==> config.mk <==
export PLATFORM = asap7
export DESIGN_NAME = instruction_fetch_flat
export DESIGN_NICKNAME = d
export VERILOG_FILES = /design/src/rtl/instruction_fetch_pkg.sv /design/src/rtl/instruction_fetch_if.sv /design/src/rtl/instruction_fetch_queue.sv /design/src/rtl/instruction_fetch.sv /design/src/flat_wrapper.sv
export SDC_FILE = /design/constraint.sdc
export NUM_CORES = 1
export LEC_CHECK = 0
export BUFFER_PORTS_ARGS = -buffer_cell BUFx2_ASAP7_75t_R
export CAP_MARGIN = 20
export CORE_ASPECT_RATIO = 0.75
export CORE_UTILIZATION = 28
export CORNER = WC
export CTS_CLUSTER_SIZE = 40
export DETAILED_ROUTE_END_ITERATION = 12
export HOLD_SLACK_MARGIN = 6.0
export MAX_ROUTING_LAYER = M5
export PLACE_DENSITY_LB_ADDON = 0.08
export SYNTH_ARGS = -nofsm -noshare
export SYNTH_HDL_FRONTEND = slang
export SYNTH_SLANG_ARGS = --single-unit
export TNS_END_PERCENT = 50
==> constraint.sdc <==
# times in ps, capacitances in fF
create_clock -name clock -period 1056 [get_ports clock]
set_clock_uncertainty 10 [all_clocks]
set_input_delay 52.8 -clock clock [delete_from_list [all_inputs] [get_ports clock]]
set_output_delay 52.8 -clock clock [all_outputs]
set_load 2 [all_outputs]
==> src/rtl/instruction_fetch_pkg.sv <==
// Shared fetch/decode definitions: widths, NOP encoding, reset PC and RV32 opcodes.
package instruction_fetch_pkg;

  localparam int              XLEN             = 32;
  localparam logic [XLEN-1:0] NOP_INSTR        = 32'h0000_0013;  // addi x0, x0, 0
  localparam logic [XLEN-1:0] RESET_PC_DEFAULT = 32'h0000_0000;

  // RV32I major opcodes, shared with the decoder
  localparam logic [6:0] OPC_LOAD     = 7'b0000011;
  localparam logic [6:0] OPC_MISC_MEM = 7'b0001111;
  localparam logic [6:0] OPC_OP_IMM   = 7'b0010011;
  localparam logic [6:0] OPC_AUIPC    = 7'b0010111;
  localparam logic [6:0] OPC_STORE    = 7'b0100011;
  localparam logic [6:0] OPC_OP       = 7'b0110011;
  localparam logic [6:0] OPC_LUI      = 7'b0110111;
  localparam logic [6:0] OPC_BRANCH   = 7'b1100011;
  localparam logic [6:0] OPC_JALR     = 7'b1100111;
  localparam logic [6:0] OPC_JAL      = 7'b1101111;
  localparam logic [6:0] OPC_SYSTEM   = 7'b1110011;

  // One queued fetch result
  typedef struct packed {
    logic [XLEN-1:0] instr;
    logic [XLEN-1:0] pc;
  } fetch_entry_t;

  // Force an address onto a word boundary
  function automatic logic [XLEN-1:0] word_align(input logic [XLEN-1:0] a);
    return {a[XLEN-1:2], 2'b00};
  endfunction

endpackage

==> src/rtl/instruction_fetch_if.sv <==
// Instruction memory read channel: one-beat request, one-cycle response pulse.
interface instruction_fetch_if;
  import instruction_fetch_pkg::*;

  logic            mem_req_valid;
  logic [XLEN-1:0] mem_req_addr;
  logic            mem_req_ready;
  logic            mem_resp_valid;
  logic [XLEN-1:0] mem_resp_data;

  // Fetch unit side
  modport master (
    output mem_req_valid, mem_req_addr,
    input  mem_req_ready, mem_resp_valid, mem_resp_data
  );

  // Memory side
  modport slave (
    input  mem_req_valid, mem_req_addr,
    output mem_req_ready, mem_resp_valid, mem_resp_data
  );
endinterface

==> src/rtl/instruction_fetch_queue.sv <==
// fetch_queue: circular FIFO of fetched {instr, pc}, sync flush, push+pop same cycle.
module fetch_queue
  import instruction_fetch_pkg::*;
#(
  parameter  int DEPTH = 4,
  localparam int AW    = $clog2(DEPTH),
  localparam int CW    = AW + 1
) (
  input  logic         clock,
  input  logic         reset,
  input  logic         flush,
  input  logic         push,
  input  fetch_entry_t push_data,
  input  logic         pop,
  output fetch_entry_t head,
  output logic         empty,
  output logic [CW-1:0] count
);

  fetch_entry_t  mem [DEPTH];
  logic [AW-1:0] head_ptr, tail_ptr;
  logic          full, do_push, do_pop;

  assign empty   = (count == '0);
  assign full    = (count == CW'(DEPTH));
  assign do_pop  = pop & ~empty;
  assign do_push = push & (~full | do_pop);
  assign head    = mem[head_ptr];

  // Pointers wrap naturally since DEPTH is a power of two
  always_ff @(posedge clock) begin
    if (reset || flush) begin
      head_ptr <= '0;
      tail_ptr <= '0;
      count    <= '0;
    end else begin
      if (do_push) tail_ptr <= tail_ptr + AW'(1);
      if (do_pop)  head_ptr <= head_ptr + AW'(1);
      count <= count + CW'(do_push) - CW'(do_pop);
    end
  end

  // Storage needs no reset; occupancy is tracked by count
  always_ff @(posedge clock) begin
    if (do_push && !reset && !flush) mem[tail_ptr] <= push_data;
  end

endmodule

==> src/rtl/instruction_fetch.sv <==
// Instruction fetch: single-outstanding memory reads into a small queue feeding decode.
module instruction_fetch
  import instruction_fetch_pkg::*;
#(
  parameter  logic [XLEN-1:0] RESET_PC    = RESET_PC_DEFAULT,
  parameter  int              QUEUE_DEPTH = 4,
  localparam int              CW          = $clog2(QUEUE_DEPTH) + 1
) (
  input  logic                clock,
  input  logic                reset,
  instruction_fetch_if.master mem,
  input  logic                redirect_valid,
  input  logic [XLEN-1:0]     redirect_pc,
  input  logic                available,
  output logic                decode_pulse,
  output logic [XLEN-1:0]     instr,
  output logic [XLEN-1:0]     instr_pc,
  output logic [CW-1:0]       queue_count
);

  logic [XLEN-1:0] fetch_pc, req_pc, req_addr;
  logic            req_valid, outstanding, discard;
  logic            handshake, resp_accept, push, pop, raise, busy_next, q_empty;
  logic [CW:0]     count_next;
  fetch_entry_t    head;

  assign mem.mem_req_valid = req_valid;
  assign mem.mem_req_addr  = req_addr;

  assign handshake   = req_valid & mem.mem_req_ready;
  assign resp_accept = mem.mem_resp_valid & outstanding;
  assign push        = resp_accept & ~discard & ~redirect_valid;
  assign pop         = available & ~q_empty & ~redirect_valid;
  assign count_next  = {1'b0, queue_count} + (CW+1)'(push) - (CW+1)'(pop);
  // Raise only when nothing is in flight after this edge and a queue slot is free for the reply
  assign raise       = ~req_valid & ~handshake & (~outstanding | mem.mem_resp_valid)
                     & (count_next < (CW+1)'(QUEUE_DEPTH));
  // A read still in flight across a redirect must have its reply thrown away
  assign busy_next   = (outstanding & ~mem.mem_resp_valid) | handshake;

  fetch_queue #(.DEPTH(QUEUE_DEPTH)) u_queue (
    .clock     (clock),
    .reset     (reset),
    .flush     (redirect_valid),
    .push      (push),
    .push_data ('{instr: mem.mem_resp_data, pc: req_pc}),
    .pop       (pop),
    .head      (head),
    .empty     (q_empty),
    .count     (queue_count)
  );

  // Request/response tracking and decode dispatch; redirect overrides everything
  always_ff @(posedge clock) begin
    if (reset) begin
      fetch_pc     <= RESET_PC;
      req_pc       <= '0;
      req_valid    <= 1'b0;
      req_addr     <= '0;
      outstanding  <= 1'b0;
      discard      <= 1'b0;
      decode_pulse <= 1'b0;
      instr        <= NOP_INSTR;
      instr_pc     <= '0;
    end else if (redirect_valid) begin
      fetch_pc     <= word_align(redirect_pc);
      req_valid    <= 1'b0;
      outstanding  <= busy_next;
      discard      <= busy_next;
      if (handshake) req_pc <= req_addr;
      decode_pulse <= 1'b0;
    end else begin
      decode_pulse <= pop;
      if (pop) begin
        instr    <= head.instr;
        instr_pc <= head.pc;
      end
      if (handshake) begin
        req_valid   <= 1'b0;
        outstanding <= 1'b1;
        req_pc      <= req_addr;
        fetch_pc    <= fetch_pc + 32'd4;
      end else if (resp_accept) begin
        outstanding <= 1'b0;
        discard     <= 1'b0;
      end
      if (raise) begin
        req_valid <= 1'b1;
        req_addr  <= fetch_pc;
      end
    end
  end

endmodule

==> src/flat_wrapper.sv <==
// flat-port wrapper written by rule: the top's interface ports become plain ports
module instruction_fetch_flat import instruction_fetch_pkg::*;
#(
  parameter  logic [XLEN-1:0] RESET_PC    = RESET_PC_DEFAULT,
  parameter  int              QUEUE_DEPTH = 4,
  localparam int              CW          = $clog2(QUEUE_DEPTH) + 1
)
  (clock, reset, redirect_valid, redirect_pc, available, decode_pulse, instr, instr_pc, queue_count, mem_mem_req_valid, mem_mem_req_addr, mem_mem_req_ready, mem_mem_resp_valid, mem_mem_resp_data);
  instruction_fetch_if mem_i ();
  input  logic clock;
  input  logic reset;
  input  logic redirect_valid;
  input  logic [XLEN-1:0] redirect_pc;
  input  logic available;
  output logic decode_pulse;
  output logic [XLEN-1:0] instr;
  output logic [XLEN-1:0] instr_pc;
  output logic [CW-1:0] queue_count;
  output wire logic [$bits(mem_i.mem_req_valid)-1:0] mem_mem_req_valid;
  output wire logic [$bits(mem_i.mem_req_addr)-1:0] mem_mem_req_addr;
  input wire logic [$bits(mem_i.mem_req_ready)-1:0] mem_mem_req_ready;
  input wire logic [$bits(mem_i.mem_resp_valid)-1:0] mem_mem_resp_valid;
  input wire logic [$bits(mem_i.mem_resp_data)-1:0] mem_mem_resp_data;
  assign mem_mem_req_valid = mem_i.mem_req_valid;
  assign mem_mem_req_addr = mem_i.mem_req_addr;
  assign mem_i.mem_req_ready = mem_mem_req_ready;
  assign mem_i.mem_resp_valid = mem_mem_resp_valid;
  assign mem_i.mem_resp_data = mem_mem_resp_data;
  instruction_fetch #(.RESET_PC(RESET_PC), .QUEUE_DEPTH(QUEUE_DEPTH)) u_core (.clock(clock), .reset(reset), .mem(mem_i), .redirect_valid(redirect_valid), .redirect_pc(redirect_pc), .available(available), .decode_pulse(decode_pulse), .instr(instr), .instr_pc(instr_pc), .queue_count(queue_count));
endmodule
After elaboration in Yosys (flattened, before gate mapping)
Memory sizes are Yosys's and may differ from the RTL's. A register that Yosys moved wholly into a read port is not among the register bits.
Index checks and enable logic that the tools add are counted.
{ "word_totals": {"ff_bits": 107, "ramBits": 256, "mem_count": 1} }
{ "classes": {"n_eq_ne": 2, "bitwise": 23, "addsub": 7, "reduce_logical": 14, "n_lt_le_gt_ge": 1, "mux": 11} }
{ "mem_list": {"columns": ["name", "words", "word_bits", "rd", "rd_clocked_by_memory_dff", "write_ports", "line", "source"], "rows": [
  ["u_core.u_queue.mem", 4, 64, 1, 1, 1, "instruction_fetch_queue.sv:20", "fetch_entry_t mem [DEPTH];"]
]} }
{ "ops": {"columns": ["cell", "count"], "rows": [
  ["$mux W32", 2],
  ["$add A32 B3 Y32 const B", 1],
  ["$and A1 B1 Y1", 12],
  ["$mux W1", 9],
  ["$not A1 Y1", 8],
  ["$reduce_and A2 Y1", 3],
  ["$reduce_bool A2 Y1", 3],
  ["$add A2 B1 Y2 const B", 2],
  ["$add A3 B1 Y4", 1],
  ["$lt A4 B3 Y1 const B", 1],
  ["$sub A4 B1 Y4", 1],
  ["$add A3 B1 Y3", 1],
  ["$eq A3 B3 Y1 const B", 1],
  ["$logic_not A3 Y1", 1],
  ["$or A1 B1 Y1", 3],
  ["$reduce_bool A3 Y1", 1],
  ["$sub A3 B1 Y3", 1],
  ["$logic_and A1 B1 Y1", 2],
  ["$logic_not A1 Y1", 2],
  ["$ne A2 B2 Y1 const B", 1],
  ["$reduce_or A2 Y1", 1],
  ["$logic_or A1 B1 Y1", 1]
]} }

Longest topological paths before layout
Gate-level depths: netlist (run 1).
{ "logic_depth": {"word_depth": 11, "mapped_depth": 15} }

Modules after synthesis
From an unflattened synthesis (run 1), not the netlist that was laid out.
{ "unflattened": {"hier_cells": 2336, "hier_area_um2": 297.359} }
{ "modules_own_cells": {"columns": ["mod", "area_per_inst_um2", "cells_each", "seq_area_each_um2", "n_inst"], "rows": [
  ["fetch_queue", 181.988, 1397, 77.274, 1],
  ["instruction_fetch", 115.372, 939, 46.073, 1]
]} }

Worst setup path before layout (run 1)
Ideal clock, no wire load.
{ "synth_timing": {"path_kind": "register to register", "startpoint": "register u_core.u_queue.count[1]", "endpoint": "register u_core.req_addr[27], in the netlist u_core.mem.mem_req_addr[27]", "path_buffers": 4, "required_ps": 1037.5, "setup_ps": 8.5, "setup_slack_ps": 367.8, "arrival_ps": 669.7, "path_stages_with_launch": 15, "period_less_slack_ps": 688.2, "path_cell_list": "DFFHQNx1 -> AND3x1 -> OR3x1 -> BUFx2 -> OR2x2 -> BUFx2 -> OA21x2 -> NOR2x1 -> FAx1 -> XNOR2x2 -> AO211x2 -> BUFx2 -> OR3x1 -> OA211x2 -> BUFx2"} }
{ "synth_via": {"elab_chain_len": 8, "word_cells_on_any_way": 9} }
{ "synth_rtl": {"columns": ["item", "line", "source"], "rows": [
  ["start, declared", "instruction_fetch_queue.sv:17", "output logic [CW-1:0] count"],
  ["start signal, assigned", "instruction_fetch_queue.sv:39", "count <= count + CW'(do_push) - CW'(do_pop);"],
  ["$logic_not A3 Y1", "instruction_fetch_queue.sv:24", "assign empty = (count == '0);"],
  ["$not A1 Y1", "instruction_fetch.sv:33", "assign pop = available & ~q_empty & ~redirect_valid;"],
  ["$and A1 B1 Y1 (2 in series)", "instruction_fetch.sv:33", null],
  ["$sub A4 B1 Y4 (*)", "instruction_fetch.sv:34", "assign count_next = {1'b0, queue_count} + (CW+1)'(push) - (CW+1)'(pop);"],
  ["$lt A4 B3 Y1 (*)", "instruction_fetch.sv:37", "& (count_next < (CW+1)'(QUEUE_DEPTH));"],
  ["$and A1 B1 Y1 (*)", "instruction_fetch.sv:37", null],
  ["$reduce_and A2 Y1 (no line) (*)", null, null],
  ["end signal, assigned", "instruction_fetch.sv:89", "req_addr <= fetch_pc;"],
  ["end, declared", "instruction_fetch.sv:21", "logic [XLEN-1:0] fetch_pc, req_pc, req_addr;"]
]} }
Mark *: on every way between the ends. The rest lies on a longest branch, timed or not.
A chain may end at the register's enable or synchronous reset.

Final worst setup path (run 1)
{ "layout_timing": {"startpoint": "register u_core.u_queue.count[0]", "endpoint": "register u_core.req_addr[26], in the netlist u_core.mem.mem_req_addr[26]"} }
Same word-level chain as after synthesis.

==> results of run 1 <==
[layout by cell type, fill, tap and decap left out, types with 2 or more instances in the layout]
cell      Yosys  routed
DFFHQNx1    411     408
BUFx2       260     406
NAND2x1     301     301
INVx1       271     268
OA21x2      210     210
OA211x2     183     183
AO21x1      149     149
OR3x1       112     112
AND2x2       82      82
NOR2x1       52      52
AND3x1       41      41
BUFx16f       0      22
AND4x1       19      19
AO32x1       15      15
XNOR2x2      14      14
BUFx5         0       9
OR4x1         8       8
OAI21x1       8       8
OR5x1         7       7
AO221x1       6       6
OR2x2         6       6
XNOR2x1       6       6
BUFx4f        3       6
BUFx3         6       5
BUFx6f        1       5
OR4x2         4       4
TIELOx1       1       4
AND5x1        3       3
BUFx8         0       3
INVx5         0       3
INVx4         0       2
AOI21x1       2       2
AO211x2       2       2
OR5x2         2       2
BUFx10        0       2
DFFHQNx3      0       2
[flip-flops by register name, indices dropped and copies added, names as in the netlist]
name / cells
u_core.u_queue.mem: 248
u_core.instr: 32
u_core.fetch_pc: 30
u_core.instr_pc: 30
u_core.mem.mem_req_addr: 30
u_core.req_pc: 30
u_core.u_queue.count: 3
u_core.u_queue.head_ptr: 2
u_core.u_queue.tail_ptr: 2
u_core.decode_pulse: 1
u_core.discard: 1
u_core.mem.mem_req_valid: 1
u_core.outstanding: 1
[stage by stage]
stage	hold WS, ps	cell area [um^2]
5_1_grt	7.15	302
3_3_place_gp	82.6	275
6_report	16.0	302
3_5_place_dp	82.7	275
4_1_cts	6.21	302
2_1_floorplan	53.9	273
[area by class of cell]
class / instances / area, um^2
inverters: 271 / 12.0
well taps: 248 / 7.23
tie cells: 4 / 0.175
clock buffers: 40 / 9.56
clock inverters: 4 / 0.379
multi-input cells: 1239 / 121
repair buffers: 419 / 31.4
fillers: 4578 / 661
flip-flops and latches: 411 / 120
[worst reg2reg max path: cells and delay by family, from the launching register on]
kind	cells	stage delay (ps)
flops	1	120
xor+xnor	1	69
compound gates	3	134
simple gates	5	218
buf+inv	1	92
fa+ha+maj	1	43
[cells by family (layout without fill, tap and decap cells)]
logic type | Yosys count | in the layout | synth area share, %
and+or+nand+nor | 640 | 640 | 20.9
buffers and inverters | 542 | 734 | 11.7
DFF | 411 | 411 | 43.9
adders and majority gates | 1 | 1 | 0.0748
AOI/OAI and AO/OA | 578 | 578 | 22.2
xor gates and xnor gates | 20 | 20 | 1.21
other | 1 | 4 | 0.0160
[worst paths after layout]
path	endpoint	startpoint
hold / removal	u_core.discard$_SDFFE_PP0P_	reset
hold reg to reg	u_core.u_queue.mem[1][31]$_DFFE_PP_	u_core.req_pc[31]$_SDFFE_PP0P_
setup reg to reg	u_core.mem.mem_req_addr[26]$_SDFFE_PP0P_	u_core.u_queue.count[0]$_SDFF_PP0_
setup / recovery	u_core.mem.mem_req_addr[26]$_SDFFE_PP0P_	u_core.u_queue.count[0]$_SDFF_PP0_
[layer usage]
| metal | track usage (%) | vias up |
|---|---|---|
| M7 | - | - |
| M6 | - | 0 |
| M5 | 1.29 | 0 |
| M4 | 1.38 | 172 |
| M3 | 15.0 | 614 |
| M2 | 17.8 | 10600 |
| M1 | - | 7454 |
[where the power goes]
part | internal [mW] | total (mW) | switching, mW
clock network | 0.147 | 0.279 | 0.132
registers | 0.392 | 0.408 | 0.0146
logic | 0.0514 | 0.0887 | 0.0346
==> impl_metrics.env, run 1 <==
export IMPL_slew_violations=0
export IMPL_synth_top_area_cell="DFFHQNx1"
export IMPL_start_kind="flop"
export IMPL_p_per_area_nw_per_um2=2570
export IMPL_finalNonFillerCells=2636
export IMPL_dr_pass1_iters=4
export IMPL_synth_area_um2=273
export IMPL_postCtsSetupBuffers=0
export IMPL_p_leak_nw=4070
export IMPL_cp_buffers_inverters=1
export IMPL_track_usage_pct=9.52
export IMPL_worstPathArrival_ps=817
export IMPL_grt_max_degree=99
export IMPL_fin_setup_tns_ps=0
export IMPL_synth_seq_cells=411
export IMPL_layout_nets=2442
export IMPL_grt_pass1_wl_um=10100
export IMPL_critPathMaxStageDelay_ps=120
export IMPL_synth_common_cells="411 x DFFHQNx1, 301 x NAND2x1, 271 x INVx1"
export IMPL_ctsHoldBuffers=226
export IMPL_diodes=0
export IMPL_vias=18800
export IMPL_routed_via_density=7.14
export IMPL_die_x_um=38.1
export IMPL_clk_latency_ps=140
export IMPL_async_flop_share_pct=0
export IMPL_setup_viol=0
export IMPL_synth_warnings=1
export IMPL_max_clock_freq_mhz=1400
export IMPL_grt_ovfl_total=0
export IMPL_cts_root_buf="BUFx8"
export IMPL_whs_path_depth=4
export IMPL_cts_buffers=25
export IMPL_path_max_fanout=16
export IMPL_synth_top_area_share_pct=43.9
export IMPL_wl_per_cell_um=2.60
export IMPL_post_cts_resized=0
export IMPL_clock_sinks=411
export IMPL_path_common_cell="NOR2x1"
export IMPL_cp_num_cells=11
export IMPL_clockBufferDepth=3
export IMPL_hp_class="in2reg"
export IMPL_dp_cells=2366
export IMPL_wl_um=6840
export IMPL_reg2regPathDepth=11
export IMPL_worst_ep_required_time_ps=1156
export IMPL_post_route_period_util_pct=67.8
export IMPL_synth_cells=2193
export IMPL_cp_slowest_cell="DFFHQNx1"
export IMPL_drive_above_1_share_pct=40.8
export IMPL_timing_worst_setup_path_type="reg2reg"
export IMPL_crit_path_end_kind="flop"
export IMPL_worst_slew_pin_slew_ps=247
export IMPL_utilization_pct=31.3
export IMPL_initial_core_util_pct=28.3
export IMPL_dr_max_layer_used="M5"
export IMPL_slew_headroom_pct=22.9
export IMPL_preCtsSetupSlack_ps=299
export IMPL_crit_family="simple AND/OR/NAND/NOR gates"
export IMPL_avgSynthCellArea_um2=0.124
export IMPL_cts_tree="done"
export IMPL_r2r_slack_ps=340
export IMPL_gp_congestion=0.559
export IMPL_clkTransAtPathRegs_ps=26
export IMPL_cts_htree_levels=1
export IMPL_flow_area_growth_from_synthesis_pct=10.5
export IMPL_synth_top_flop_cell="DFFHQNx1"
export IMPL_ir_drop_mv=1.30
export IMPL_dr_first_iter_drc_count=309
export IMPL_drc_errors=0
export IMPL_rows=99
export IMPL_dp_hpwl_um=3970
export IMPL_io_buffers=164
export IMPL_worstPathCellList="AND3x1 -> OR3x1 -> OR2x2 -> OA21x2 -> NOR2x1 -> FAx1 -> XNOR2x2 -> AO211x2 -> NOR2x1 -> BUFx2 -> OA211x2"
export IMPL_dieArea_um2=1100
export IMPL_synth_area_leaders="DFFHQNx1 44%, NAND2x1 9.6%, OA21x2 7.9%, OA211x2 7.8%, BUFx2 6.9%"
export IMPL_total_power_mw=0.776
export IMPL_hold_viol_final=0
export IMPL_status="complete, no violations"
export IMPL_setup_ws_ps=340
export IMPL_grt_setup_unrepaired="false"
export IMPL_die_h_um=29.0
export IMPL_drv_cap=0
export IMPL_synth_cell_types=37
export IMPL_grt_pass1_vias=17800
export IMPL_m2_length_um=3110
export IMPL_ant_nets=0
export IMPL_finalCriticalPeriod_ps=716
export IMPL_wl_m4_um=296
export IMPL_synth_seq_area_share_pct=43.9
export IMPL_yosys_cell_count_top_type="DFFHQNx1"
export IMPL_core_area_um2=963
export IMPL_wl_m3_um=3220
export IMPL_pin_count=171
Note: power is estimated with default switching activity, not from simulation.
==> run 2, diff against run 1 <==
--- a/config.mk
+++ b/config.mk
@@ -5,6 +5,7 @@
 export SDC_FILE = /design/constraint.sdc
 export NUM_CORES = 1
 export LEC_CHECK = 0
+export ABC_AREA = 1
 export BUFFER_PORTS_ARGS = -buffer_cell BUFx2_ASAP7_75t_R
 export CAP_MARGIN = 20
 export CORE_ASPECT_RATIO = 0.75
==> constraint.sdc (replaced) <==
# times in ps, capacitances in fF
create_clock -name clock -period 610 [get_ports clock]
set_clock_uncertainty 10 [all_clocks]
set_input_delay 30.5 -clock clock [delete_from_list [all_inputs] [get_ports clock]]
set_output_delay 30.5 -clock clock [all_outputs]
set_load 2 [all_outputs]
==> impl_metrics.env, run 2 <==
export IMPL_core_area_um2=936
export IMPL_clock_sinks=411
export IMPL_setup_worst_path_start="u_core.outstanding$_SDFFE_PP0P_"
export IMPL_post_route_period_util_pct=96.4
export IMPL_critPathMaxStageDelay_ps=89
export IMPL_r2r_start="u_core.outstanding$_SDFFE_PP0P_"
export IMPL_layout_common_cells="507 x AO21x1, 493 x BUFx2, 409 x DFFHQNx1"
export IMPL_cts_tree="done"
export IMPL_cp_slowest_cell="DFFHQNx1"
export IMPL_async_flop_share_pct=0
export IMPL_timing_worst_setup_path_type="reg2reg"
export IMPL_p_seq_share_pct=50.9
export IMPL_start_kind="flop"
export IMPL_setup_viol=0
export IMPL_max_clock_freq_mhz=1700
export IMPL_reg2regPathDepth=12
export IMPL_synth_common_cells="507 x AO21x1, 411 x DFFHQNx1, 313 x NOR2x1"
export IMPL_clockBufferDepth=3
export IMPL_finalCriticalPeriod_ps=588
export IMPL_slew_violations=0
export IMPL_synth_top_flop_cell="DFFHQNx1"
export IMPL_synth_compound_area_share_pct=28.9
export IMPL_die_x_um=37.4
export IMPL_synth_comb_area_leader="compound AO/OA/AOI/OAI gates"
export IMPL_io_buffers=164
export IMPL_combPwrFrac_pct=14.8
export IMPL_worstPathCellList="NOR2x1 -> AND3x1 -> XOR2x2 -> AND2x4 -> FAx1 -> XOR2x2 -> OR3x1 -> NOR2x2 -> NAND2x2 -> BUFx6f -> AND2x2 -> NOR2x1"
export IMPL_max_flop_register="u_core.u_queue.mem"
export IMPL_r2r_end="u_core.mem.mem_req_addr[28]$_SDFFE_PP0P_"
export IMPL_dieArea_um2=1070
export IMPL_die_h_um=28.6
export IMPL_cts_buffers=25
export IMPL_hold_viol_final=0
export IMPL_r2r_slack_ps=22
export IMPL_path_max_fanout=18
export IMPL_worstPathArrival_ps=691
export IMPL_rows=98
export IMPL_layout_nets=2498
export IMPL_reg_top3="u_core.u_queue.mem (248), u_core.instr (32)"
export IMPL_synth_cells=2022
export IMPL_drc_errors=0
export IMPL_synth_xor_xnor_area_share_pct=0.304
export IMPL_wl_m4_um=276
export IMPL_clkTransAtPathRegs_ps=23
export IMPL_wl_um=6650
export IMPL_synth_adder_area_share_pct=0.0774
export IMPL_routed_via_density=6.90
export IMPL_pin_count=171
export IMPL_synth_cell_types=30
export IMPL_yosys_cell_count_top_type="AO21x1"
export IMPL_slew_headroom_pct=16.6
export IMPL_synth_warnings=1
export IMPL_switchingPower_mw=0.330
export IMPL_synth_seq_area_share_pct=45.4
export IMPL_holdWs_ps=14.4
export IMPL_status="complete, no violations"
export IMPL_clkPwrFrac_pct=34.3
export IMPL_m2_length_um=3370
export IMPL_grt_setup_unrepaired="true"
export IMPL_worst_ep_required_time_ps=713
export IMPL_crit_path_end_kind="flop"
export IMPL_initial_core_util_pct=28.2
export IMPL_gp_congestion=0.556
export IMPL_cts_htree_levels=1
export IMPL_flow_area_growth_from_synthesis_pct=16.5
export IMPL_grt_pass1_wl_um=9830
export IMPL_avgSynthCellArea_um2=0.130
export IMPL_synth_simple_area_share_pct=17.3
export IMPL_synth_top_area_share_pct=45.4
export IMPL_grt_ovfl_total=0
export IMPL_diodes=0
export IMPL_synth_area_um2=264
export IMPL_dr_first_iter_drc_count=250
export IMPL_worst_slew_pin_slew_ps=267
export IMPL_clk_latency_ps=139
export IMPL_wl_m3_um=2830
export IMPL_track_usage_pct=9.42
export IMPL_layout_commonest_cell="AO21x1"
export IMPL_cts_root_buf="BUFx8"
export IMPL_ant_nets=0
export IMPL_vias=18600
export IMPL_drv_cap=0
export IMPL_dr_pass1_iters=4
export IMPL_hp_class="in2reg"
export IMPL_grt_max_degree=74
export IMPL_p_leak_nw=4010
export IMPL_synth_seq_cells=411
export IMPL_dp_hpwl_um=4200
export IMPL_ir_drop_mv=1.85
export IMPL_drive_above_1_share_pct=32.1
export IMPL_utilization_pct=32.8
export IMPL_wl_per_cell_um=2.47
export IMPL_fin_setup_tns_ps=0
export IMPL_grt_pass1_vias=17200
export IMPL_synth_area_leaders="DFFHQNx1 45%, AO21x1 17%, NOR2x1 10%, OA21x2 4.3%, INVx1 2.9%"
export IMPL_swShare_pct=23.8
export IMPL_largest_reg_flops=248
export IMPL_internal_power_mw=1.06
export IMPL_p_per_area_nw_per_um2=4520
export IMPL_synth_top_area_cell="DFFHQNx1"
export IMPL_num_fill_cells=4442
export IMPL_crit_end="u_core.mem.mem_req_addr[28]$_SDFFE_PP0P_"
==> run 2: cell count changes in the layout (fill, tap and decap cells not counted), sizes merged, moves of 20 or more <==
cell	delta
OA21	-98
OAI21	+30
NOR2	+265
NAND2	-268
OA211	-180
BUF	+104
INV	-100
AOI21	+59
AOI211	+26
XNOR2	-20
OR3	-99
AO21	+358
==> run 2: kinds of logic (layout without fill, tap and decap cells) <==
kind of cell | Yosys count | after routing
flip-flops | 411 | 411
AND/OR/NAND/NOR | 507 | 508
adder cells (fa/ha/maj) | 1 | 1
other | 1 | 4
AO/OA/AOI/OAI | 775 | 775
XOR/XNOR | 5 | 5
buffers and inverters | 322 | 738
==> run 2: final cells by class <==
type,count,area (um^2),share of cell area [%]
Tap cell,246,7.17,2.33
Inverter,173,7.79,2.53
Tie cell,4,0.175,0.0569
Timing Repair Buffer,523,39.5,12.9
Multi-Input combinational cell,1289,123,40.0
Clock buffer,40,9.51,3.09
Sequential cell,411,120,39.0
Clock inverter,2,0.190,0.0617
==> run 2: worst min-delay path by stage <==
stage / start / endpoint / slack [ps] / depth (start not counted)
finish: redirect_pc[5] / u_core.fetch_pc[5]$_SDFFE_PP0P_ / 14 / 7
global route: redirect_pc[5] / u_core.fetch_pc[5]$_SDFFE_PP0P_ / 6 / 7
CTS: redirect_pc[5] / u_core.fetch_pc[5]$_SDFFE_PP0P_ / 6 / 7
detailed placement: redirect_pc[7] / u_core.fetch_pc[7]$_SDFFE_PP0P_ / 59 / 3
global placement: redirect_pc[22] / u_core.fetch_pc[22]$_SDFFE_PP0P_ / 59 / 3
floorplan: redirect_pc[28] / u_core.fetch_pc[28]$_SDFFE_PP0P_ / 31 / 2
==> run 2: worst max-delay path, delay by kind of cell, from the launching register on <==
kind / cells / cell delay (ps)
flip-flops: 1 / 89
buffers and inverters: 1 / 47
adder cells (fa/ha/maj): 1 / 39
XOR/XNOR: 2 / 100
AND/OR/NAND/NOR: 8 / 269
==> run 2: metrics by stage <==
stage	instances	area [um^2]	power, mW	worst slack, ps
5_1_grt	2688	307	1.43	-2.52
4_1_cts	2686	307	1.40	7.48
3_3_place_gp	2350	276	0.906	21.5
2_1_floorplan	2025	265	0.875	-9.21
3_5_place_dp	2350	276	0.906	8.05
6_report	2688	307	1.39	21.8
==> run 2: timing repair <==
action	4_1_cts	5_1_grt
resized for setup	1	1
gates cloned	0	1
endpoints found under the setup margin	2	27
pin swaps	0	3
endpoints found under the hold margin	162	0
setup buffers	0	1
hold buffers	294	0
==> run 2: layer usage <==
| layer | vias to the layer above | global-route usage (%) | part of all wire (%) |
|---|---|---|---|
| M5 | 0 | 1.21 | 2.5 |
| M6 | 0 | - | 0 |
| M1 | 7473 | - | - |
| M2 | 10400 | 20.1 | 51 |
| M4 | 141 | 1.18 | 4.2 |
| M3 | 584 | 13.0 | 43 |
| M7 | - | - | 0 |
==> run 2: power by group through the flow <==
stage | clock, mW | sequential [mW] | combinational (mW)
floorplan | 0 | 0.725 | 0.150
global placement | 0 | 0.728 | 0.178
detailed placement | 0 | 0.728 | 0.178
CTS | 0.488 | 0.707 | 0.207
global route | 0.507 | 0.708 | 0.218
finish | 0.476 | 0.707 | 0.206
==> run 3, diff against run 2 <==
--- a/config.mk
+++ b/config.mk
@@ -18,5 +18,7 @@
 export PLACE_DENSITY_LB_ADDON = 0.08
 export SYNTH_ARGS = -nofsm -noshare
 export SYNTH_HDL_FRONTEND = slang
+export SYNTH_HIERARCHICAL = 1
+export SYNTH_MINIMUM_KEEP_SIZE = 0
 export SYNTH_SLANG_ARGS = --single-unit
 export TNS_END_PERCENT = 50
==> impl_metrics.env, run 3 <==
export IMPL_status="complete, no violations"
export IMPL_synth_cell_types=34
export IMPL_timing_worst_setup_path_type="reg2reg"
export IMPL_hold_viol_final=0
export IMPL_synth_seq_area_share_pct=39.0
export IMPL_grt_pass1_wl_um=12400
export IMPL_drv_cap=0
export IMPL_core_area_um2=1120
export IMPL_utilization_pct=32.0
export IMPL_wl_m3_um=3990
export IMPL_avgSynthCellArea_um2=0.125
export IMPL_wl_um=8280
export IMPL_grt_max_degree=92
export IMPL_synth_top_area_share_pct=39.0
export IMPL_synth_cells=2520
export IMPL_synth_top_area_cell="DFFHQNx1"
export IMPL_diodes=0
export IMPL_layout_common_cells="558 x OAI21x1, 507 x INVx1, 505 x BUFx2"
export IMPL_dp_hpwl_um=5140
export IMPL_p_seq_share_pct=48.9
export IMPL_async_flop_share_pct=0
export IMPL_holdWs_ps=14.3
export IMPL_die_h_um=31.1
export IMPL_layout_nets=2988
export IMPL_cts_htree_levels=1
export IMPL_worstPathArrival_ps=699
export IMPL_clkTransAtPathRegs_ps=24
export IMPL_wl_per_cell_um=2.58
export IMPL_flow_area_growth_from_synthesis_pct=13.3
export IMPL_synth_seq_cells=423
export IMPL_dieArea_um2=1270
export IMPL_synth_warnings=34
export IMPL_grt_ovfl_total=0
export IMPL_hp_class="in2reg"
export IMPL_synth_area_um2=316
export IMPL_p_per_area_nw_per_um2=3870
export IMPL_drive_above_1_share_pct=28.9
export IMPL_grt_pass1_vias=21700
export IMPL_synth_common_cells="558 x OAI21x1, 513 x INVx1, 423 x DFFHQNx1"
export IMPL_r2r_start="u_core/u_queue/count[2]$_SDFF_PP0_"
export IMPL_grt_setup_unrepaired="false"
export IMPL_start_kind="flop"
export IMPL_r2r_slack_ps=31
export IMPL_gp_congestion=0.584
export IMPL_dr_pass1_iters=4
export IMPL_clock_sinks=423
export IMPL_reg2regPathDepth=12
export IMPL_rows=107
export IMPL_synth_area_leaders="DFFHQNx1 39%, OAI21x1 21%, AO21x1 7.5%, INVx1 7.1%, OA21x2 6.6%"
export IMPL_ir_drop_mv=1.62
export IMPL_post_route_period_util_pct=94.9
export IMPL_r2r_end="u_core/u_queue/mem[2][42]$_DFFE_PP_"
export IMPL_reg_top3="u_core/u_queue/mem (256), u_core/instr (32), u_core/instr_pc (32)"
export IMPL_drc_errors=0
export IMPL_slew_violations=0
export IMPL_clk_latency_ps=149
export IMPL_routed_via_density=6.95
export IMPL_cts_buffers=27
export IMPL_combPwrFrac_pct=10.3
export IMPL_setup_viol=0
export IMPL_whs_path_depth=4
export IMPL_layout_commonest_cell="OAI21x1"
export IMPL_postCtsSetupBuffers=0
export IMPL_initial_core_util_pct=28.2
export IMPL_finalCriticalPeriod_ps=579
export IMPL_worst_ep_required_time_ps=731
export IMPL_max_clock_freq_mhz=1730
export IMPL_m2_length_um=3740
export IMPL_dr_first_iter_drc_count=297
export IMPL_setup_ws_ps=31.3
export IMPL_internal_power_mw=1.05
export IMPL_clkPwrFrac_pct=40.8
export IMPL_die_x_um=40.8
export IMPL_hold_start="reset"
export IMPL_slew_headroom_pct=17.6
export IMPL_p_leak_nw=4870
export IMPL_ant_nets=0
export IMPL_wl_m4_um=347
export IMPL_crit_path_end_kind="flop"
export IMPL_cts_tree="done"
export IMPL_io_buffers=166
export IMPL_path_max_fanout=31
export IMPL_track_usage_pct=10.1
export IMPL_vias=22300
export IMPL_worst_slew_pin_slew_ps=264
export IMPL_largest_reg_flops=256
export IMPL_clockBufferDepth=3
export IMPL_pin_count=171
export IMPL_setup_worst_path_start="u_core/u_queue/count[2]$_SDFF_PP0_"
export IMPL_max_flop_register="u_core/u_queue/mem"
export IMPL_yosys_cell_count_top_type="OAI21x1"
export IMPL_switchingPower_mw=0.331
export IMPL_fin_setup_tns_ps=0
export IMPL_synth_top_flop_cell="DFFHQNx1"
export IMPL_cts_root_buf="BUFx8"
export IMPL_hold_end="u_core/mem.mem_req_addr[31]$_SDFFE_PP0P_"
export IMPL_preCtsSetupSlack_ps=53.0
export IMPL_swShare_pct=23.9
[run 3: through the flow]
| stage | instance area [um^2] | std cells | power, mW |
|---|---|---|---|
| after floorplan | 316 | 2523 | 0.794 |
| after global placement | 322 | 2833 | 0.815 |
| after detailed placement | 322 | 2833 | 0.816 |
| after CTS | 358 | 3206 | 1.40 |
| after global routing | 358 | 3206 | 1.43 |
| final | 358 | 3206 | 1.38 |
[run 3: worst max-delay path, stage by stage, from the launching register on]
cell and delay, ps:
DFFHQNx1 84, NAND2x1 36, NOR2x1 26, NOR2x1 35
AND2x4 47, NOR2x1 22, AOI21x1 48, NAND2x2 33
BUFx6f 48, BUFx10 61, OAI21x1 30, OAI21x1 24
BUFx2 38
[run 3: how the worst max path moves through the flow]
stage,end,cells past startpoint,slack (ps)
floorplan,u_core/u_queue/count[1]$_SDFF_PP0_,13,0.8
global placement,u_core/u_queue/mem[3][7]$_DFFE_PP_,10,50
detailed placement,u_core/u_queue/mem[3][6]$_DFFE_PP_,10,53
global route,u_core/u_queue/mem[2][42]$_DFFE_PP_,11,3
finish,u_core/u_queue/mem[2][42]$_DFFE_PP_,12,31
CTS,u_core/u_queue/mem[2][42]$_DFFE_PP_,12,24
[run 3: what timing repair did]
action	in CTS	in global routing
endpoints found under the setup margin	0	7
endpoints found under the hold margin	192	0
hold buffers	323	0
gates resized for setup	0	3
[run 3: cell type report]
class                           instances  area [um^2]
Tap cell                              268         7.81
Multi-Input combinational cell       1393          149
Inverter                              516         22.8
Tie cell                                4        0.175
Clock buffer                           40         11.4
Fill cell                            5385          761
Timing Repair Buffer                  552         42.3
Sequential cell                       423          123
Clock inverter                         10        0.846
[run 3: power groups by stage]
stage / registers [mW] / logic, mW / clock network, mW
5_1_grt: 0.676 / 0.151 / 0.599
3_3_place_gp: 0.698 / 0.117 / 0
6_report: 0.676 / 0.143 / 0.565
4_1_cts: 0.676 / 0.144 / 0.579
3_5_place_dp: 0.698 / 0.118 / 0
2_1_floorplan: 0.698 / 0.0968 / 0
[run 3: logic make-up (layout without fill, tap and decap cells)]
group / count (synthesis) / count (layout) / share of synthesized area, %
AO/OA/AOI/OAI: 1126 / 1126 / 38.3
XOR/XNOR: 2 / 2 / 0.102
adder cells (fa/ha/maj): 1 / 1 / 0.0646
buffers and inverters: 703 / 1118 / 13.8
flip-flops: 423 / 423 / 39.0
other: 1 / 4 / 0.0138
AND/OR/NAND/NOR: 264 / 264 / 8.68
[run 3: per-layer routing]
layer	track usage (%)	share of wire [%]	up-vias
M6	-	0	0
M2	19.1	45	12500
M3	16.0	48	700
M7	-	0	-
M5	1.17	2.4	0
M1	-	-	8893
M4	1.34	4.2	165
